The PDK used here is ASAP7 with modified .lib files: the timing, capacitance and power values were changed, while the .lef, .gds and wire RC files are unchanged. All results below are for the modified .lib, and differ from what the original PDK gives.

===== src/rtl/ex_mem_reg.sv =====
// ex_mem_reg: pipeline register between the execute and memory stages.
// It captures the ALU result, the store data and the memory/writeback controls
// on each enabled edge. It holds its contents on a stall and loads an all-zero
// bubble on a flush. It suppresses misaligned loads and stores before they
// reach data memory. It forwards writeback-stage results into the store data,
// so that a load followed by a dependent store writes the correct value.
//
// Ports:
//   clk, rst            clock (rising edge) and asynchronous active-low reset
//   en, flush           0 = stall (hold); flush inserts a bubble and wins over en
//   *_ex                execute-stage operands and controls
//   wb_rd, wb_reg_file_wb, wb_data
//                       writeback-stage register write, used for store-data forwarding
//   *_mem               registered memory-stage outputs
//   mem_addr_mem        low ADDR_W bits of the registered ALU result
//   misalign_mem        the instruction now in MEM had a misaligned access
module ex_mem_reg #(
  parameter int unsigned ADDR_W = 10
) (
  input  logic              clk,
  input  logic              rst,
  input  logic              en,
  input  logic              flush,
  input  logic [31:0]       alu_result_ex,
  input  logic [31:0]       rs2_data_ex,
  input  logic [4:0]        rs2_ex,
  input  logic [4:0]        rd_ex,
  input  logic              mem_write_ex,
  input  logic              memtoreg_ex,
  input  logic [2:0]        mem_load_type_ex,
  input  logic [1:0]        mem_store_type_ex,
  input  logic              wb_reg_file_ex,
  input  logic [4:0]        wb_rd,
  input  logic              wb_reg_file_wb,
  input  logic [31:0]       wb_data,
  output logic [31:0]       alu_result_mem,
  output logic [ADDR_W-1:0] mem_addr_mem,
  output logic [31:0]       rs2_data_mem,
  output logic [4:0]        rd_mem,
  output logic              mem_write_mem,
  output logic              memtoreg_mem,
  output logic [2:0]        mem_load_type_mem,
  output logic [1:0]        mem_store_type_mem,
  output logic              wb_reg_file_mem,
  output logic              misalign_mem
);

  typedef enum logic [1:0] {
    SZ_BYTE = 2'd0,
    SZ_HALF = 2'd1,
    SZ_WORD = 2'd2
  } acc_size_t;

  acc_size_t   acc_size;
  logic        misalign_ex;
  logic [31:0] rs2_data_q;
  logic [4:0]  rs2_q;
  logic        fwd_hit;

  // The access size comes from the store type for stores and from the load
  // type otherwise. Unlisted encodings fall back to word.
  always_comb begin
    acc_size = SZ_WORD;
    if (mem_write_ex) begin
      case (mem_store_type_ex)
        2'b00:   acc_size = SZ_BYTE;
        2'b01:   acc_size = SZ_HALF;
        default: acc_size = SZ_WORD;
      endcase
    end else begin
      case (mem_load_type_ex)
        3'b000, 3'b100: acc_size = SZ_BYTE;
        3'b001, 3'b101: acc_size = SZ_HALF;
        default:        acc_size = SZ_WORD;
      endcase
    end
  end

  always_comb begin
    misalign_ex = 1'b0;
    if (mem_write_ex || memtoreg_ex) begin
      case (acc_size)
        SZ_HALF: misalign_ex = alu_result_ex[0];
        SZ_WORD: misalign_ex = (alu_result_ex[1:0] != 2'b00);
        default: misalign_ex = 1'b0;
      endcase
    end
  end

  always_ff @(posedge clk or negedge rst) begin
    if (!rst) begin
      alu_result_mem     <= '0;
      rs2_data_q         <= '0;
      rs2_q              <= '0;
      rd_mem             <= '0;
      mem_write_mem      <= 1'b0;
      memtoreg_mem       <= 1'b0;
      mem_load_type_mem  <= '0;
      mem_store_type_mem <= '0;
      wb_reg_file_mem    <= 1'b0;
      misalign_mem       <= 1'b0;
    end else if (flush) begin
      alu_result_mem     <= '0;
      rs2_data_q         <= '0;
      rs2_q              <= '0;
      rd_mem             <= '0;
      mem_write_mem      <= 1'b0;
      memtoreg_mem       <= 1'b0;
      mem_load_type_mem  <= '0;
      mem_store_type_mem <= '0;
      wb_reg_file_mem    <= 1'b0;
      misalign_mem       <= 1'b0;
    end else if (en) begin
      alu_result_mem     <= alu_result_ex;
      rs2_data_q         <= rs2_data_ex;
      rs2_q              <= rs2_ex;
      rd_mem             <= rd_ex;
      mem_write_mem      <= mem_write_ex & ~misalign_ex;
      memtoreg_mem       <= memtoreg_ex & ~misalign_ex;
      mem_load_type_mem  <= mem_load_type_ex;
      mem_store_type_mem <= mem_store_type_ex;
      // A misaligned load must not write back. A misaligned store keeps its
      // (normally zero) writeback flag.
      wb_reg_file_mem    <= wb_reg_file_ex & ~(misalign_ex & memtoreg_ex);
      misalign_mem       <= misalign_ex;
    end
  end

  assign mem_addr_mem = alu_result_mem[ADDR_W-1:0];

  // mem_write_mem is already cleared for a misaligned store, so a suppressed
  // store never forwards.
  assign fwd_hit = mem_write_mem & wb_reg_file_wb & (wb_rd != 5'd0) & (wb_rd == rs2_q);
  assign rs2_data_mem = fwd_hit ? wb_data : rs2_data_q;

endmodule


===== config.mk =====
export PLATFORM = asap7
export DESIGN_NAME = ex_mem_reg
export DESIGN_NICKNAME = d
export VERILOG_FILES = /design/src/rtl/ex_mem_reg.sv
export SDC_FILE = /design/constraint.sdc
export NUM_CORES = 1
export LEC_CHECK = 0
export BUFFER_PORTS_ARGS = -buffer_cell BUFx4_ASAP7_75t_R
export CAP_MARGIN = 15
export CORE_AREA = 1 1 12.5 12.7
export CORNER = TC
export DETAILED_ROUTE_END_ITERATION = 10
export DIE_AREA = 0 0 13.5 13.7
export PLACE_DENSITY = 0.82
export SLEW_MARGIN = 20
export SYNTH_ARGS = -nofsm -noshare
export SYNTH_HDL_FRONTEND = slang
export SYNTH_SLANG_ARGS = --single-unit
export TC_NLDM_LIB_FILES = /design/modified/asap7sc7p5t_AO_RVT_TT_nldm_211120.lib /design/modified/asap7sc7p5t_INVBUF_RVT_TT_nldm_220122.lib /design/modified/asap7sc7p5t_OA_RVT_TT_nldm_211120.lib /design/modified/asap7sc7p5t_SIMPLE_RVT_TT_nldm_211120.lib /design/modified/asap7sc7p5t_SEQ_RVT_TT_nldm_220123.lib

===== constraint.sdc =====
# times in ps, capacitances in fF
create_clock -name clk -period 294 [get_ports clk]
set_clock_uncertainty 15 [all_clocks]
set_input_delay 73.5 -clock clk [delete_from_list [all_inputs] [get_ports clk]]
set_output_delay 73.5 -clock clk [all_outputs]
set_load 5 [all_outputs]

===== asap7_excerpts/config.mk =====
# Excerpt of asap7/config.mk
# A value set with ?= is a default, which the design's own settings replace.
export DONT_USE_CELLS          = *x1p*_ASAP7* *xp*_ASAP7*
export DONT_USE_CELLS          += SDF* ICG*
export PLACE_DENSITY ?= 0.60
export MIN_ROUTING_LAYER       ?= M2
export MIN_CLK_ROUTING_LAYER   ?= M4
export MAX_ROUTING_LAYER       ?= M7

===== asap7_excerpts/tech.lef =====
# Excerpt of asap7/lef/asap7_tech_1x_201209.lef
LAYER M1
  TYPE ROUTING ;
  DIRECTION VERTICAL ;
  PITCH 0.036 ;
  WIDTH 0.018 ;
END M1
LAYER M2
  TYPE ROUTING ;
  DIRECTION HORIZONTAL ;
  WIDTH 0.018 ;
  PITCH 0.045 0.036 ;
END M2
LAYER M3
  TYPE ROUTING ;
  DIRECTION VERTICAL ;
  PITCH 0.036 ;
  WIDTH 0.018 ;
END M3
LAYER M4
  TYPE ROUTING ;
  DIRECTION HORIZONTAL ;
  PITCH 0.048 ;
  WIDTH 0.024 ;
END M4
LAYER M5
  TYPE ROUTING ;
  DIRECTION VERTICAL ;
  PITCH 0.048 ;
  WIDTH 0.024 ;
END M5
LAYER M6
  TYPE ROUTING ;
  DIRECTION HORIZONTAL ;
  PITCH 0.064 ;
  WIDTH 0.032 ;
END M6
LAYER M7
  TYPE ROUTING ;
  DIRECTION VERTICAL ;
  PITCH 0.064 ;
  WIDTH 0.032 ;
  TYPE ROUTING ;
  DIRECTION VERTICAL ;
END M7
# Excerpt of asap7/lef/asap7sc7p5t_28_R_1x_220121a.lef
SITE asap7sc7p5t
  CLASS CORE ;
  SIZE 0.054 BY 0.270 ;
END asap7sc7p5t

===== asap7_excerpts/setRC.tcl =====
# Excerpt of asap7/setRC.tcl
# kohm/um and fF/um, for estimates until the routed wires are extracted.
set_layer_rc -layer M2 -resistance 4.62311E-02 -capacitance 1.84542E-01
set_layer_rc -layer M3 -resistance 3.63251E-02 -capacitance 1.53955E-01
set_layer_rc -layer M4 -resistance 2.03083E-02 -capacitance 1.89434E-01
set_layer_rc -layer M5 -resistance 1.93005E-02 -capacitance 1.71593E-01
set_layer_rc -layer M6 -resistance 1.18619E-02 -capacitance 1.76146E-01
set_layer_rc -layer M7 -resistance 1.25311E-02 -capacitance 1.47030E-01
set_wire_rc -signal -resistance 3.23151E-02 -capacitance 1.73323E-01
set_wire_rc -clock -resistance 5.13971E-02 -capacitance 1.44549E-01

===== asap7_excerpts/modified/cells.lib =====
/* modified .lib (not the original values) */
/* Excerpt of the modified library that the flow read. Cells: for some kinds of gate, the type with
   the most total area after synthesis of the first run. Some cells of the worst setup path after
   synthesis of the first run are included. Some of that path's arcs have their delay table, with
   only the index points near the path's slews and loads. Of an arc's conditions, only those that
   set its delay on the path are kept. The other tables are samples, cut to their first index
   points. Units and nominal conditions, the same in each file, are given once. Everything else is
   left out. */
/* /design/modified/asap7sc7p5t_AO_RVT_TT_nldm_211120.lib (modified) */
library (asap7sc7p5t_AO_RVT_TT_nldm_211120) {
  delay_model : table_lookup;
  capacitive_load_unit (1,ff);
  leakage_power_unit : "1pW";
  time_unit : "1ps";
  voltage_unit : "1V";
  input_threshold_pct_fall : 50;
  input_threshold_pct_rise : 50;
  nom_voltage : 0.7;
  output_threshold_pct_fall : 50;
  output_threshold_pct_rise : 50;
  slew_lower_threshold_pct_fall : 10;
  slew_lower_threshold_pct_rise : 10;
  slew_upper_threshold_pct_fall : 90;
  slew_upper_threshold_pct_rise : 90;
  lu_table_template (delay_template_7x7_x1) {
    variable_1 : input_net_transition;
    variable_2 : total_output_net_capacitance;
  }
  cell (AO21x2_ASAP7_75t_R) {
    area : 0.10206;
    leakage_power () {
      value : 155.731;
    }
    pin (Y) {
      direction : output;
      function : "(A1 * A2) + (B)";
      timing () {
        related_pin : "B";
        timing_sense : positive_unate;
        timing_type : combinational;
        when : "(!A1 * A2)";
        cell_rise (delay_template_7x7_x1) {
          index_1 ("10, 20");
          index_2 ("1.44, 2.88, 5.76");
          values ( \
            "10.9919, 13.0673, 16.8219", \
            "13.0364, 15.0952, 18.871" \
          );
        }
      }
    }
    pin (A1) {
      direction : input;
      capacitance : 0.600846;
    }
    pin (A2) {
      direction : input;
      capacitance : 0.617544;
    }
    pin (B) {
      direction : input;
      capacitance : 0.618242;
    }
  }
}
/* /design/modified/asap7sc7p5t_INVBUF_RVT_TT_nldm_220122.lib (modified) */
library (asap7sc7p5t_INVBUF_RVT_TT_nldm_211120) {
  lu_table_template (delay_template_7x7_x1) {
    variable_1 : input_net_transition;
    variable_2 : total_output_net_capacitance;
  }
  cell (BUFx2_ASAP7_75t_R) {
    area : 0.0729;
    leakage_power () {
      value : 219.646;
    }
    pin (Y) {
      direction : output;
      function : "A";
    }
    pin (A) {
      direction : input;
      capacitance : 0.635792;
    }
  }
  cell (BUFx6f_ASAP7_75t_R) {
    area : 0.1458;
    pin (Y) {
      direction : output;
      function : "A";
      timing () {
        related_pin : "A";
        timing_sense : positive_unate;
        timing_type : combinational;
        cell_rise (delay_template_7x7_x1) {
          index_1 ("10, 20, 40");
          index_2 ("2.88, 5.76, 11.52, 23.04");
          values ( \
            "14.9421, 17.1411, 21.0164, 28.2479", \
            "17.9502, 20.1403, 23.9995, 31.2245", \
            "22.4864, 24.7435, 28.6452, 35.9062" \
          );
        }
      }
    }
    pin (A) {
      direction : input;
      capacitance : 1.43142;
    }
  }
  cell (INVx1_ASAP7_75t_R) {
    area : 0.04374;
    leakage_power () {
      value : 56.7863;
    }
    pin (Y) {
      direction : output;
      function : "!A";
      timing () {
        related_pin : "A";
        timing_sense : negative_unate;
        timing_type : combinational;
        cell_rise (delay_template_7x7_x1) {
          index_1 ("5, 10, 20");
          index_2 ("0.72, 1.44, 2.88");
          values ( \
            "4.55872, 6.49523, 10.2798", \
            "5.74158, 7.66649, 11.4265", \
            "7.65151, 10.0773, 13.9686" \
          );
        }
      }
    }
    pin (A) {
      direction : input;
      capacitance : 0.836903;
    }
  }
}
/* /design/modified/asap7sc7p5t_OA_RVT_TT_nldm_211120.lib (modified) */
library (asap7sc7p5t_OA_RVT_TT_nldm_211120) {
  lu_table_template (delay_template_7x7_x1) {
    variable_1 : input_net_transition;
    variable_2 : total_output_net_capacitance;
  }
  power_lut_template (power_template_7x7_x1) {
    variable_1 : input_transition_time;
    variable_2 : total_output_net_capacitance;
  }
  cell (OA211x2_ASAP7_75t_R) {
    area : 0.11664;
    leakage_power () {
      value : 193.304;
    }
    pin (Y) {
      direction : output;
      function : "(A1 * B * C) + (A2 * B * C)";
      timing () {
        related_pin : "A1";
        timing_sense : positive_unate;
        timing_type : combinational;
        cell_rise (delay_template_7x7_x1) {
          index_1 ("5, 10, 20");
          index_2 ("1.44, 2.88");
          values ( \
            "19.2764, 22.3442", \
            "20.3089, 23.3804", \
            "22.5767, 25.6372" \
          );
        }
      }
      internal_power () {
        related_pin : "C";
        when : "(!A1 * A2 * B)";
        rise_power (power_template_7x7_x1) {
          index_1 ("5, 10, 20");
          index_2 ("1.44, 2.88");
          values ( \
            "0.328412, 0.339199", \
            "0.324972, 0.336002", \
            "0.322522, 0.332707" \
          );
        }
      }
    }
    pin (A1) {
      direction : input;
      capacitance : 0.619877;
    }
    pin (A2) {
      direction : input;
      capacitance : 0.656473;
    }
    pin (B) {
      direction : input;
      capacitance : 0.500141;
    }
    pin (C) {
      direction : input;
      capacitance : 0.513657;
    }
  }
}
/* /design/modified/asap7sc7p5t_SIMPLE_RVT_TT_nldm_211120.lib (modified) */
library (asap7sc7p5t_SIMPLE_RVT_TT_nldm_211120) {
  lu_table_template (delay_template_7x7_x1) {
    variable_1 : input_net_transition;
    variable_2 : total_output_net_capacitance;
  }
  power_lut_template (power_template_7x7_x1) {
    variable_1 : input_transition_time;
    variable_2 : total_output_net_capacitance;
  }
  cell (AND4x1_ASAP7_75t_R) {
    area : 0.10206;
    leakage_power () {
      value : 102.262;
    }
    pin (Y) {
      direction : output;
      function : "(A * B * C * D)";
      timing () {
        related_pin : "C";
        timing_sense : positive_unate;
        timing_type : combinational;
        cell_rise (delay_template_7x7_x1) {
          index_1 ("5, 10, 20");
          index_2 ("0.72, 1.44");
          values ( \
            "26.5017, 30.2888", \
            "27.4356, 31.2113", \
            "29.0953, 32.8687" \
          );
        }
      }
    }
    pin (A) {
      direction : input;
      capacitance : 0.707598;
    }
    pin (B) {
      direction : input;
      capacitance : 0.6575;
    }
    pin (C) {
      direction : input;
      capacitance : 0.653672;
    }
    pin (D) {
      direction : input;
      capacitance : 0.675657;
    }
  }
  cell (AND4x2_ASAP7_75t_R) {
    area : 0.11664;
    pin (Y) {
      direction : output;
      function : "(A * B * C * D)";
      timing () {
        related_pin : "D";
        timing_sense : positive_unate;
        timing_type : combinational;
        cell_rise (delay_template_7x7_x1) {
          index_1 ("10, 20, 40");
          index_2 ("2.88, 5.76, 11.52");
          values ( \
            "37.7891, 44.7653, 56.6475", \
            "39.2358, 46.2154, 58.0678", \
            "41.7369, 48.7127, 60.5611" \
          );
        }
      }
    }
    pin (A) {
      direction : input;
      capacitance : 0.706981;
    }
    pin (B) {
      direction : input;
      capacitance : 0.655874;
    }
    pin (C) {
      direction : input;
      capacitance : 0.652933;
    }
    pin (D) {
      direction : input;
      capacitance : 0.673321;
    }
  }
  cell (NAND2x1_ASAP7_75t_R) {
    area : 0.08748;
    leakage_power () {
      value : 162.399;
    }
    pin (Y) {
      direction : output;
      function : "(!A) + (!B)";
      timing () {
        related_pin : "A";
        timing_sense : negative_unate;
        timing_type : combinational;
        cell_rise (delay_template_7x7_x1) {
          index_1 ("5, 10");
          index_2 ("0.72, 1.44, 2.88");
          values ( \
            "8.09414, 10.4062, 14.9158", \
            "9.43215, 11.8201, 16.3146" \
          );
        }
      }
      internal_power () {
        related_pin : "B";
        rise_power (power_template_7x7_x1) {
          index_1 ("5, 10");
          index_2 ("0.72, 1.44");
          values ( \
            "0.317988, 0.330637", \
            "0.305478, 0.315388" \
          );
        }
      }
    }
    pin (A) {
      direction : input;
      capacitance : 1.0595;
    }
    pin (B) {
      direction : input;
      capacitance : 1.05965;
    }
  }
  cell (NOR2x1_ASAP7_75t_R) {
    area : 0.08748;
    leakage_power () {
      value : 122.274;
    }
    pin (Y) {
      direction : output;
      function : "(!A * !B)";
      timing () {
        related_pin : "A";
        timing_sense : negative_unate;
        timing_type : combinational;
        cell_rise (delay_template_7x7_x1) {
          index_1 ("5, 10, 20");
          index_2 ("0.72, 1.44");
          values ( \
            "9.11622, 11.872", \
            "10.5931, 13.3707", \
            "12.938, 16.0287" \
          );
        }
      }
    }
    pin (A) {
      direction : input;
      capacitance : 1.11151;
    }
    pin (B) {
      direction : input;
      capacitance : 1.12907;
    }
  }
  cell (OR2x2_ASAP7_75t_R) {
    area : 0.08748;
    leakage_power () {
      value : 193.74;
    }
    pin (Y) {
      direction : output;
      function : "(A) + (B)";
      timing () {
        related_pin : "A";
        timing_sense : positive_unate;
        timing_type : combinational;
        cell_rise (delay_template_7x7_x1) {
          index_1 ("5, 10");
          index_2 ("1.44, 2.88");
          values ( \
            "17.9425, 21.2142", \
            "19.6533, 22.9404" \
          );
        }
      }
    }
    pin (A) {
      direction : input;
      capacitance : 0.562456;
    }
    pin (B) {
      direction : input;
      capacitance : 0.578048;
    }
  }
  cell (TIEHIx1_ASAP7_75t_R) {
    area : 0.04374;
    leakage_power () {
      value : 1.19249;
    }
    pin (H) {
      direction : output;
      function : "1";
    }
  }
  cell (XOR2x1_ASAP7_75t_R) {
    area : 0.17496;
    pin (Y) {
      direction : output;
      function : "(A * !B) + (!A * B)";
      timing () {
        related_pin : "B";
        timing_sense : positive_unate;
        timing_type : combinational;
        when : "!A";
        cell_rise (delay_template_7x7_x1) {
          index_1 ("5, 10");
          index_2 ("0.72, 1.44");
          values ( \
            "17.0228, 19.7768", \
            "18.4549, 21.1758" \
          );
        }
      }
    }
    pin (A) {
      direction : input;
      capacitance : 1.9747;
    }
    pin (B) {
      direction : input;
      capacitance : 1.97935;
    }
  }
  cell (XOR2x2_ASAP7_75t_R) {
    area : 0.16038;
    leakage_power () {
      value : 382.872;
    }
    pin (Y) {
      direction : output;
      function : "(A * !B) + (!A * B)";
    }
    pin (A) {
      direction : input;
      capacitance : 1.19709;
    }
    pin (B) {
      direction : input;
      capacitance : 1.26364;
    }
  }
}
/* /design/modified/asap7sc7p5t_SEQ_RVT_TT_nldm_220123.lib (modified) */
library (asap7sc7p5t_SEQ_RVT_TT_nldm_220123) {
  lu_table_template (delay_template_7x7) {
    variable_1 : input_net_transition;
    variable_2 : total_output_net_capacitance;
  }
  power_lut_template (passive_power_template_7x1) {
    variable_1 : input_transition_time;
  }
  cell (DFFASRHQNx1_ASAP7_75t_R) {
    area : 0.37908;
    leakage_power () {
      value : 274.127;
    }
    pin (QN) {
      direction : output;
      function : "IQN";
      timing () {
        related_pin : "CLK";
        timing_sense : non_unate;
        timing_type : rising_edge;
        cell_rise (delay_template_7x7) {
          index_1 ("5, 10");
          index_2 ("0.72, 1.44");
          values ( \
            "38.4645, 42.3544", \
            "39.758, 43.6467" \
          );
        }
      }
    }
    pin (CLK) {
      direction : input;
      capacitance : 0.569366;
      internal_power () {
        when : "(!D * !RESETN * !SETN * !QN)";
        rise_power (passive_power_template_7x1) {
          index_1 ("5, 10, 20");
          values ( \
            "0.275024, 0.272031, 0.267005" \
          );
        }
      }
    }
    pin (D) {
      direction : input;
      capacitance : 0.690865;
    }
    pin (RESETN) {
      direction : input;
      capacitance : 0.909942;
    }
    pin (SETN) {
      direction : input;
      capacitance : 1.32772;
    }
    ff (IQN,IQNN) {
      clear : "!SETN";
      clocked_on : "CLK";
      next_state : "!D";
      preset : "!RESETN";
    }
  }
}

(results with the modified .lib)
=== Word level (Yosys, flattened, before mapping) ===
Cells that the tools add are included.

* Register bits: 83
* Input bits: 124

* Equal/unequal tests: 7
* Mux-type cells: 26
* Bitwise gates (word level): 9
* Reductions and logical operators: 8

{| class="wikitable"
|+ Operators with widths
! kind !! number
|-
| $mux 32 || 5
|-
| $mux 5 || 4
|-
| $mux 1 || 9
|-
| $pmux 2 s2 || 2
|-
| $and 1x1->1 || 7
|-
| $eq 3x3->1 const B || 2
|-
| $mux 2 || 3
|-
| $mux 3 || 2
|-
| $eq 5x5->1 || 1
|-
| $reduce_bool 5->1 || 1
|-
| $eq 2x1->1 const B || 2
|-
| $reduce_bool 2->1 || 2
|-
| $reduce_or 2->1 || 2
|-
| $eq 3x1->1 const B || 1
|-
| $logic_not 3->1 || 1
|-
| $eq 2x2->1 const B || 1
|-
| $logic_not 2->1 || 1
|-
| $not 1->1 || 2
|-
| $pmux 1 s2 || 1
|-
| $logic_or 1x1->1 || 1
|}

=== Depth between registers and ports, before layout ===
Gate-level depths: netlist of the first run.

* Depth after elaboration: 12
* Gate-level depth with buffers: 6
* Gate-level depth less buffers: 4

=== Least setup slack after synthesis of the first run ===
Ideal clock, no wire load.

* Path kind: input to output
* Start: input port wb_rd[2]
* End: output port rs2_data_mem[10]
* Arrival: 205.4 ps
* Required time: 205.5 ps
* Setup slack: 0.1 ps
* Stages on the path: 5
* Cells stage by stage: XOR2x1 AND4x2 BUFx6f AND4x1 AO21x2

* Longest elaborated chain between the ends: 4

{| class="wikitable"
|+ Ends and longest elaborated chain
! item !! line !! RTL
|-
| start: declaration || 33 || <nowiki>input logic [4:0] wb_rd,</nowiki>
|-
| $reduce_bool 5->1 || 133 || <nowiki>assign fwd_hit = mem_write_mem & wb_reg_file_wb & (wb_rd != 5'd0) & (wb_rd == rs2_q);</nowiki>
|-
| $and 1x1->1 || 133 ||
|-
| $and 1x1->1 (*) || 133 ||
|-
| $mux 32 (*) || 134 || <nowiki>assign rs2_data_mem = fwd_hit ? wb_data : rs2_data_q;</nowiki>
|-
| end: declaration || 38 || <nowiki>output logic [31:0] rs2_data_mem,</nowiki>
|}

Every way passes the cells marked *; elsewhere a longest branch is shown, timed or not.

=== Worst setup path after layout of the first run ===
* Start: register rs2_q[2]
* End: output port rs2_data_mem[0]

* Longest elaborated chain between the ends: 3

{| class="wikitable"
|+ Ends and longest elaborated chain
! item !! line !! RTL
|-
| start: declaration || 57 || <nowiki>logic [4:0] rs2_q;</nowiki>
|-
| start signal: assignment || 116 || <nowiki>rs2_q <= rs2_ex;</nowiki>
|-
| $eq 5x5->1 || 133 ||
|-
| $and 1x1->1 || 133 ||
|-
| $mux 32 || 134 ||
|}

No other way between the ends.

=== The excerpt's cells in the synthesized netlist of the first run ===
{| class="wikitable"
|+ Instances and area
! cell !! number !! total area (um^2)
|-
| DFFASRHQNx1 || 83 || 31.464
|-
| OA211x2 || 79 || 9.215
|-
| NAND2x1 || 82 || 7.173
|-
| INVx1 || 80 || 3.499
|-
| AND4x1 || 30 || 3.062
|-
| AO21x2 || 30 || 3.062
|-
| BUFx2 || 31 || 2.260
|-
| XOR2x2 || 3 || 0.481
|-
| BUFx6f || 3 || 0.437
|-
| AND4x2 || 3 || 0.350
|-
| OR2x2 || 2 || 0.175
|-
| XOR2x1 || 1 || 0.175
|-
| NOR2x1 || 1 || 0.087
|-
| TIEHIx1 || 1 || 0.044
|-
| types not in the excerpt (13) || 32 || 3.280
|-
| all cells || 461 || 64.764
|}

=== Cell delays on the worst setup path before layout of the first run ===
Ideal clock, no wire load.

* Path kind: input to output
* Arrival at the input port: 73.5 ps

{| class="wikitable"
|+ Arcs
! cell !! pins !! edge in and out !! input slew (ps) !! fanout !! load (fF) !! cell delay (ps) !! arrival at the output (ps)
|-
| XOR2x1 || B to Y || rise to rise || 0.0 || 1 || 0.67 || 15.4 || 88.9
|-
| AND4x2 || D to Y || rise to rise || 16.2 || 6 || 6.94 || 48.1 || 137.0
|-
| BUFx6f || A to Y || rise to rise || 37.2 || 10 || 6.54 || 24.6 || 161.6
|-
| AND4x1 || C to Y || rise to rise || 13.4 || 1 || 0.61 || 27.4 || 189.1
|-
| AO21x2 || B to Y || rise to rise || 12.5 || 1 || 5.00 || 16.3 || 205.4
|}

* Arrival: 205.4 ps
* Required time: 205.5 ps
* Setup slack: 0.1 ps

(results with the modified .lib)
==> impl_metrics.py, run 1 <==
metrics = {
    "finish": {
        "area_growth_pct": 47.37,
        "drive_gt1_share_pct": 50.33,
        "post-route-util_pct": 71.81,
        "n_antenna_cell": 0,
        "nNetsFinal": 868,
    },
    "clock_tree": {
        "numCtsBuffers": 9,
        "cts_max_level": 3,
        "cts_root_buf": "BUFx4",
        "cts.sinks": 83,
        "cts_tree": "built",
        "clkLatencyLatePin_ps": 61,
        "clockBufferDepth": 2,
        "path_clk_slew_ps": 27,
        "ctsHoldBuffers": 0,
    },
    "timing": {
        "setup_viol": 32,
        "rsz0062_at_grt": "true",
        "finalCritPeriodShare_pct": 123.2,
        "min_period_ps": 362.1,
        "worstMarginPinSlew_ps": 94.24,
        "hold_violations": 0,
        "slew_violations": 0,
        "timing.final.ws_setup_ps": -68.11,
        "max_freq_mhz": 2762,
        "max-slew-margin-rel_pct": 70.55,
    },
    "drt": {
        "wl_m4_um": 227,
        "route.detailed.drc": 0,
        "wirelength_m2_um": 561,
        "routed-via-count": 5343,
        "drt-vias-per-instance": 6.399,
        "drt_wl_total_um": 1600,
        "ant_nets": 0,
        "drt-initial-drc-count": 127,
        "route.m3.wl_um": 735,
        "dr.pass1.iters": 4,
        "wl_per_cell_um": 1.916,
    },
    "critical_path": {
        "cp.required_ps": 206,
        "start_kind": "flip-flop",
        "crit_chain": "XOR2x1 > AND4x2 > BUFx6f > AND4x2 > AO21x1 > BUFx6f",
        "worst-setup-path-type": "flip-flop to output port",
        "critPathTopFamily": "simple AND/OR/NAND/NOR gates",
        "cpMaxStageDelayCell": "DFFASRHQNx1",
        "crit_fanout": 7,
        "critPathBufInv": 2,
        "cpPeakStageDelay_ps": 55,
        "end_kind": "output port",
        "worstPathArrival_ps": 274,
    },
    "grt": {
        "grt_pass1_wl_um": 2497,
        "grt_max_degree": 49,
        "track_usage_pct": 10.32,
        "grt.overflow.total": 0,
        "first_global_vias": 5131,
    },
    "placed_design": {
        "dp.final_hpwl_um": 1225,
        "portBuffers": 211,
        "gp_congestion": 0.5782,
    },
    "outcome": {
        "run_status": "finished with violations",
        "violations": "negative setup slack",
    },
    "power": {
        "switching_share_pct": 29.18,
        "clkPwrFrac_pct": 36.1,
        "ir_drop_v": 0.006055,
        "pwr-share-comb_pct": 35.9,
        "p_switching_uw": 294.1,
        "power_frac_seq_pct": 28.0,
        "power.density_mw_per_mm2": 10560,
        "intPower_uw": 713.6,
        "power_uw": 1008,
        "p_leak_uw": 0.1075,
    },
    "floorplan": {
        "core_um2": 132.9,
        "ios": 212,
        "rows": 43,
        "die_w_um": 13.50,
        "die-height_um": 13.70,
        "floorplan.initialDensity_pct": 48.73,
        "fp.dieArea_um2": 185.0,
    },
    "hold_path": {
        "hp-class": "input port to flip-flop",
    },
    "logic_synthesis": {
        "ys_warn_count": 1,
        "synth.distinct_cells": 27,
        "syn_area_um2": 64.76,
        "yosysSeqAreaShare_pct": 48.58,
        "synth_seq_cells": 83,
        "syn_inst": 461,
        "syn_area_per_cell_um2": 0.1405,
    },
    "run": {
        "maxCapViolations": 0,
    },
}
-- synth_stat cells, drive strengths merged --
master	n	area share, %
OR3	2	0.27
XOR2	4	1.0
DFFASRHQN	83	49
OA211	79	14
OR4	1	0.16
OA21	1	0.16
OR2	2	0.27
BUF	48	6.1
NAND2	82	11
NOR2	1	0.14
NAND3	1	0.25
OA221	1	0.36
AND4	33	5.3
AO21	34	5.3
AND2	2	0.27
AND3	1	0.32
TIEHI	1	0.068
INV	81	5.5
AO32	2	0.36
AOI21	1	0.18
OAI22	1	0.23
-- cells in the final DEF (no fill, tap or decap), types with 3 or more instances in the layout --
master	instances
INVx3	3
NAND2x1	82
XOR2x2	3
AND4x1	30
BUFx3	13
AO21x2	30
BUFx4	188
TIEHIx1	83
OA211x2	79
BUFx6f	42
DFFASRHQNx1	83
INVx1	80
AND4x2	3
AO21x1	4
-- cell families after synthesis --
logic type | count (synthesis) | share of synthesized area, %
and+or+nand+nor | 125 | 18.01
xor gates and xnor gates | 4 | 1.013
AOI/OAI and AO/OA | 119 | 20.78
other | 1 | 0.06754
buffers and inverters | 129 | 11.55
DFF | 83 | 48.58
-- timing repair --
action | CTS | global route
setup buffers | 1 | 2
gates cloned | 1 | 1
resized for setup | 53 | 19
pin swaps | 2 | 5
setup endpoints to repair | 32 | 32
-- layer usage --
layer / share of wire, % / global-route usage (%) / vias to the layer above
M1: - / - / 2014
M2: 35 / 22.87 / 2846
M3: 46 / 19.15 / 390
M4: 14 / 5.401 / 93
M5: 4.8 / 3.838 / 0
M6: 0 / 0 / 0
M7: 0 / 0 / -
-- layout make-up --
cell class	instances	area [µm²]
Sequential cell	83	31.46
Tap cell	86	2.508
Clock inverter	4	0.3062
Timing Repair Buffer	238	26.32
Tie cell	83	3.630
Multi-Input combinational cell	248	25.78
Inverter	81	3.572
Clock buffer	12	1.866
Fill cell	680	37.47
-- sequential cells by signal (all words and copies together) (netlist names) --
name,count
misalign_mem,1
alu_result_mem,32
rd_mem,5
rs2_q,5
memtoreg_mem,1
wb_reg_file_mem,1
rs2_data_q,32
mem_store_type_mem,2
mem_write_mem,1
mem_load_type_mem,3
-- metrics by stage --
stage	setup TNS [ps]	hold WS, ps	instance area [µm²]	instances	setup WS [ps]
global route	-2284	7.619	95.44	835	-74.99
CTS	-2020	8.403	94.76	832	-70.57
global placement	-1378	32.78	91.17	814	-47.04
floorplan	0	42.28	68.35	543	0.08892
finish	-2056	9.437	95.44	835	-68.11
detailed placement	-1430	34.10	91.17	814	-48.05
-- power groups by stage --
stage	Sequential, µW	Combinational [µW]	Clock, µW
floorplan	287	184	0
global placement	289	340	0
CTS	282	356	366
detailed placement	289	342	0
global route	284	371	375
finish	282	362	364
-- path summary, 6_finish.rpt --
kind,start,endpoint,slack [ps],cells after the start
worst max-delay path,rs2_q[2]$_DFFE_PN0P_,rs2_data_mem[0],-68,6
worst min-delay path,flush,mem_write_mem$_DFFE_PN0P_,9,2
worst max register to register,rs2_q[2]$_DFFE_PN0P_,rs2_q[2]$_DFFE_PN0P_,146,4
worst min register to register,wb_reg_file_mem$_DFFE_PN0P_,wb_reg_file_mem$_DFFE_PN0P_,33,2
max in group asynchronous,rst,rd_mem[4]$_DFFE_PN0P_,164,2
min in group asynchronous,rst,alu_result_mem[7]$_DFFE_PN0P_,12,1
(Power assumes the default switching activity.)
==> run 2: changes to the inputs <==
--- a/config.mk
+++ b/config.mk
@@ -12,7 +12,8 @@
 export DETAILED_ROUTE_END_ITERATION = 10
 export DIE_AREA = 0 0 13.5 13.7
 export PLACE_DENSITY = 0.82
-export SLEW_MARGIN = 20
+export REMOVE_ABC_BUFFERS = 1
+export SETUP_SLACK_MARGIN = 10.0
 export SYNTH_ARGS = -nofsm -noshare
 export SYNTH_HDL_FRONTEND = slang
 export SYNTH_SLANG_ARGS = --single-unit
(results with the modified .lib)
==> run 2 against run 1 <==
Compared with the run above:
- the run still ends with negative setup slack unresolved
- via count increased by 3.0%
- register-to-register slack improved by 4 ps
- clock-buffer cell count decreased by 1
- critical path depth increased by 1
- hold slack improved by 1.1 ps
- critical path type unchanged
- critical endpoint is now rs2_data_mem[29]
- largest power group is now combinational cells
==> impl_metrics.py, run 2 (synthesized netlist as in run 1, its figures left out) <==
metrics = {
    "timing": {
        "setup_viol": 32,
        "finalCritPeriodShare_pct": 125.1,
        "max_freq_mhz": 2719,
        "worstMarginPinSlew_ps": 139.9,
        "max-slew-margin-rel_pct": 56.28,
        "hold_violations": 0,
        "timing.final.ws_setup_ps": -73.85,
        "slew_violations": 0,
        "min_period_ps": 367.8,
        "rsz0062_at_grt": "true",
    },
    "floorplan": {
        "fp.dieArea_um2": 185.0,
        "core_um2": 132.9,
        "rows": 43,
        "ios": 212,
        "die-height_um": 13.70,
        "die_w_um": 13.50,
        "floorplan.initialDensity_pct": 48.73,
    },
    "critical_path": {
        "end_kind": "output port",
        "cpPeakStageDelay_ps": 55,
        "cpMaxStageDelayCell": "DFFASRHQNx1",
        "worst-setup-path-type": "flip-flop to output port",
        "cp.required_ps": 206,
        "crit_fanout": 4,
        "crit_chain": "XOR2x1 > AND4x2 > BUFx6f > BUFx3 > AND4x1 > AO21x2 > BUFx4f",
        "worstPathArrival_ps": 279,
        "start_kind": "flip-flop",
    },
    "finish": {
        "multiInputGateArea_um2": 25.91,
        "drive_gt1_share_pct": 50.93,
        "area_growth_pct": 47.79,
        "nNetsFinal": 875,
        "final_common_cell": "BUFx4",
        "fillerInstances": 680,
        "reg_top3": "alu_result_mem: 32 flops, rs2_data_q: 32 flops",
        "final_cells": 842,
        "regArea_um2": 31.46,
        "final_area_um2": 95.72,
        "n_antenna_cell": 0,
        "layout_common_cells": "BUFx4 (188), DFFASRHQNx1 (83), TIEHIx1 (83), NAND2x1 (82), INVx1 (80)",
    },
    "placed_design": {
        "portBuffers": 211,
        "gp_congestion": 0.5613,
        "place_ws_ps": -55.62,
        "dp.final_hpwl_um": 1198,
        "placed_area_um2": 91.40,
        "dp.cells": 816,
    },
    "drt": {
        "drt_wl_total_um": 1634,
        "drt-initial-drc-count": 145,
        "dr.pass1.iters": 3,
        "route.detailed.drc": 0,
        "wl_per_cell_um": 1.941,
        "drt-vias-per-instance": 6.536,
        "ant_nets": 0,
        "routed-via-count": 5503,
    },
    "grt": {
        "grt_max_degree": 54,
        "first_global_vias": 5385,
        "grt_pass1_wl_um": 2613,
        "track_usage_pct": 10.91,
        "grt.overflow.total": 0,
    },
    "clock_tree": {
        "numCtsBuffers": 9,
        "cts_tree": "built",
        "clkLatencyLatePin_ps": 61,
        "clockBufferDepth": 2,
        "ctsHoldBuffers": 0,
        "cts_root_buf": "BUFx4",
        "cts_max_level": 3,
        "cts.sinks": 83,
        "path_clk_slew_ps": 26,
    },
    "power": {
        "power_uw": 897.8,
        "power.density_mw_per_mm2": 9379,
        "ir_drop_v": 0.004393,
        "p_leak_uw": 0.1092,
    },
    "outcome": {
        "violations": "negative setup slack",
        "run_status": "finished with violations",
    },
    "hold_path": {
        "hp-class": "input port to flip-flop",
    },
    "run": {
        "maxCapViolations": 0,
    },
}
## run 2: where the power goes
part	internal, µW	switching [µW]
Combinational	226	136
Sequential	263	19.5
Clock	119	134
## run 2: area by class of cell
class,count,area share [%]
sequential,83,32.87
timing repair buffer,245,28.41
multi-input combinational,248,27.07
tie,83,3.793
inverter,81,3.732
tap,86,2.620
clock buffer,11,1.158
clock inverter,5,0.3503
## run 2: metal layers
layer / wire length [µm] / global-route usage (%) / vias to the layer above / part of all wire (%)
M2: 552 / 23.71 / 2925 / 34
M3: 757 / 20.51 / 428 / 46
M5: 98 / 4.874 / 0 / 6.0
M6: 0 / 0 / 0 / 0
M1: - / - / 2028 / -
M7: 0 / 0 / - / 0
M4: 225 / 5.009 / 122 / 14
## run 2: path summary, 6_finish.rpt
| check | from | end | slack [ps] | depth (start not counted) |
|---|---|---|---|---|
| worst max register to register | rs2_q[0]$_DFFE_PN0P_ | rs2_q[0]$_DFFE_PN0P_ | 150 | 4 |
| worst min register to register | misalign_mem$_DFFE_PN0P_ | misalign_mem$_DFFE_PN0P_ | 32 | 2 |
| worst max-delay path | rs2_q[2]$_DFFE_PN0P_ | rs2_data_mem[29] | -74 | 7 |
| max in group asynchronous | rst | rd_mem[3]$_DFFE_PN0P_ | 149 | 2 |
| min in group asynchronous | rst | rd_mem[1]$_DFFE_PN0P_ | 12 | 1 |
| worst min-delay path | flush | mem_write_mem$_DFFE_PN0P_ | 11 | 2 |
## run 2: through the flow
stage / setup TNS (ps) / utilization, % / hold slack (ps)
floorplan: -6190 / - / 42.27
global placement: -1589 / 68.77 / 32.71
detailed placement: -1644 / 68.77 / 33.56
CTS: -2211 / 72.02 / 8.689
global route: -2543 / 72.02 / 5.597
finish: -2242 / 72.02 / 10.51
## run 2: critical path, delay by kind of cell (launching register included)
family,cells,cell delay (ps)
flip-flops,1,55
XOR/XNOR,1,24
buffers and inverters,3,57
AND/OR/NAND/NOR,2,69
AO/OA/AOI/OAI,1,12
## run 2: repair_timing
item,4_1_cts,5_1_grt
pin swaps,24,4
setup endpoints to repair,32,32
gates resized for setup,75,0
setup buffers,5,0
gates cloned,5,0
==> run 3: changes to the inputs <==
--- a/config.mk
+++ b/config.mk
@@ -12,7 +12,6 @@
 export DETAILED_ROUTE_END_ITERATION = 10
 export DIE_AREA = 0 0 13.5 13.7
 export PLACE_DENSITY = 0.82
-export REMOVE_ABC_BUFFERS = 1
 export SETUP_SLACK_MARGIN = 10.0
 export SYNTH_ARGS = -nofsm -noshare
 export SYNTH_HDL_FRONTEND = slang
(results with the modified .lib)
==> run 3 against run 2 <==
Compared with the run above:
- the flow still finishes with violations (negative setup slack)
- first-iteration DRC count fell by 2.1%
- largest power group unchanged
- register-to-register slack about the same
- critical path depth did not move
- final area rose by 0.79%
- final cell count rose by 0.12%
- combinational power about the same
- critical path type unchanged
- clock-buffer cell count rose by 2
==> impl_metrics.py, run 3 (synthesized netlist as in run 1, its figures left out) <==
metrics = {
    "clock_tree": {
        "clockBufferDepth": 2,
        "clkLatencyLatePin_ps": 60,
        "numCtsBuffers": 9,
        "ctsHoldBuffers": 0,
        "path_clk_slew_ps": 27,
        "cts_tree": "built",
        "cts_max_level": 3,
        "cts.sinks": 83,
        "cts_root_buf": "BUFx4",
    },
    "drt": {
        "dr.pass1.iters": 2,
        "drt-vias-per-instance": 6.458,
        "drt_wl_total_um": 1643,
        "route.detailed.drc": 0,
        "ant_nets": 0,
        "drt-initial-drc-count": 142,
        "wl_per_cell_um": 1.949,
        "routed-via-count": 5444,
    },
    "placed_design": {
        "portBuffers": 211,
        "dp.final_hpwl_um": 1259,
        "gp_congestion": 0.5685,
        "dp.cells": 816,
        "place_ws_ps": -54.53,
    },
    "finish": {
        "reg_top3": "alu_result_mem: 32 flops, rs2_data_q: 32 flops",
        "final_cells": 843,
        "layout_common_cells": "BUFx4 (188), DFFASRHQNx1 (83), TIEHIx1 (83), NAND2x1 (82), INVx1 (80)",
        "post-route-util_pct": 72.59,
        "final_common_cell": "BUFx4",
        "drive_gt1_share_pct": 50.99,
        "n_antenna_cell": 0,
        "area_growth_pct": 48.97,
        "nNetsFinal": 876,
    },
    "timing": {
        "max-slew-margin-rel_pct": 70.03,
        "finalCritPeriodShare_pct": 123.6,
        "max_freq_mhz": 2753,
        "slew_violations": 0,
        "finalSetupTns_ps": -2060,
        "whs_ps": 5.825,
        "min_period_ps": 363.3,
        "worstMarginPinSlew_ps": 95.90,
        "rsz0062_at_grt": "true",
        "timing.final.ws_setup_ps": -69.28,
        "setup_viol": 32,
        "hold_violations": 0,
    },
    "critical_path": {
        "critPathTopFamily": "simple AND/OR/NAND/NOR gates",
        "worstPathArrival_ps": 275,
        "end_kind": "output port",
        "start_kind": "flip-flop",
        "critPathMostFrequentCell": "BUFx6f",
        "cpMaxStageDelayCell": "DFFASRHQNx1",
        "reg2reg_from": "rs2_q[3]$_DFFE_PN0P_",
        "r2r_end": "rs2_q[3]$_DFFE_PN0P_",
        "crit_chain": "XOR2x1 > AND4x2 > BUFx6f > BUFx6f > AND4x2 > AO21x1 > BUFx6f",
        "reg2reg_slack_ps": 151,
        "reg2reg_depth": 4,
        "cp.required_ps": 206,
        "critPathBufInv": 3,
        "worst-setup-path-type": "flip-flop to output port",
        "cpPeakStageDelay_ps": 53,
        "crit_fanout": 6,
    },
    "run": {
        "maxCapViolations": 0,
    },
    "power": {
        "p_leak_uw": 0.1121,
        "intPower_uw": 670.6,
        "clkPwrFrac_pct": 32.5,
        "power_frac_seq_pct": 29.5,
        "power.density_mw_per_mm2": 9928,
        "switching_share_pct": 29.98,
        "ir_drop_v": 0.004897,
        "pwr-share-comb_pct": 38.0,
        "p_switching_uw": 287.1,
    },
    "grt": {
        "grt_pass1_wl_um": 2610,
        "first_global_vias": 5280,
        "grt.overflow.total": 0,
        "grt_max_degree": 37,
        "track_usage_pct": 10.91,
    },
    "outcome": {
        "violations": "negative setup slack",
        "run_status": "finished with violations",
    },
    "floorplan": {
        "fp.dieArea_um2": 185.0,
        "floorplan.initialDensity_pct": 48.73,
        "die-height_um": 13.70,
        "rows": 43,
        "ios": 212,
        "core_um2": 132.9,
        "die_w_um": 13.50,
    },
    "hold_path": {
        "hp-class": "input port to asynchronous set/reset pin",
    },
}
## run 3: cell count changes in the layout (fill, tap and decap cells not counted), moves of 2 or more
cell    previous run  this run
BUFx4f             3         1
BUFx6f            46        51
BUFx3             15        13
INVx3              4         1
## run 3: final cells by class
| class | count | area (µm²) |
|---|---|---|
| Clock buffer | 13 | 1.618 |
| Clock inverter | 3 | 0.2041 |
| Fill cell | 674 | 36.44 |
| Inverter | 81 | 3.572 |
| Multi-Input combinational cell | 248 | 25.91 |
| Sequential cell | 83 | 31.46 |
| Tap cell | 86 | 2.508 |
| Tie cell | 83 | 3.630 |
| Timing Repair Buffer | 246 | 27.57 |
## run 3: worst max-delay path by stage
stage	start	endpoint	slack (ps)	depth (start not counted)
global route	rs2_q[2]$_DFFE_PN0P_	rs2_data_mem[0]	-79	7
floorplan	wb_rd[2]	rs2_data_mem[10]	3	5
detailed placement	wb_rd[0]	rs2_data_mem[29]	-55	7
global placement	wb_rd[0]	rs2_data_mem[30]	-52	7
finish	rs2_q[2]$_DFFE_PN0P_	rs2_data_mem[0]	-69	7
CTS	rs2_q[2]$_DFFE_PN0P_	rs2_data_mem[0]	-68	7
## run 3: what timing repair did
item / in CTS / in global routing
resized for setup: 83 / 1
setup buffers: 5 / 0
pin swaps: 6 / 1
hold endpoints to repair: 0 / 0
endpoints found under the setup margin: 32 / 32
gates cloned: 6 / 0
## run 3: power by group through the flow
stage | clock (µW) | sequential [µW] | combinational (µW)
final | 311 | 283 | 364
after global routing | 325 | 284 | 374
after CTS | 313 | 283 | 364
after detailed placement | 0 | 289 | 343
after global placement | 0 | 289 | 341
after floorplan | 0 | 287 | 184
## run 3: stage by stage
step / power, µW / area, µm²
after floorplan: 471.4 / 68.35
after global placement: 630.1 / 91.46
after detailed placement: 632.6 / 91.46
after CTS: 959.5 / 96.42
after global routing: 983.2 / 96.48
final: 957.8 / 96.48
## run 3: layer usage
metal | wire, µm | track usage (%)
M4 | 258 | 6.533
M2 | 556 | 23.22
M5 | 107 | 4.963
M7 | 0 | 0
M3 | 720 | 19.72
M6 | 0 | 0
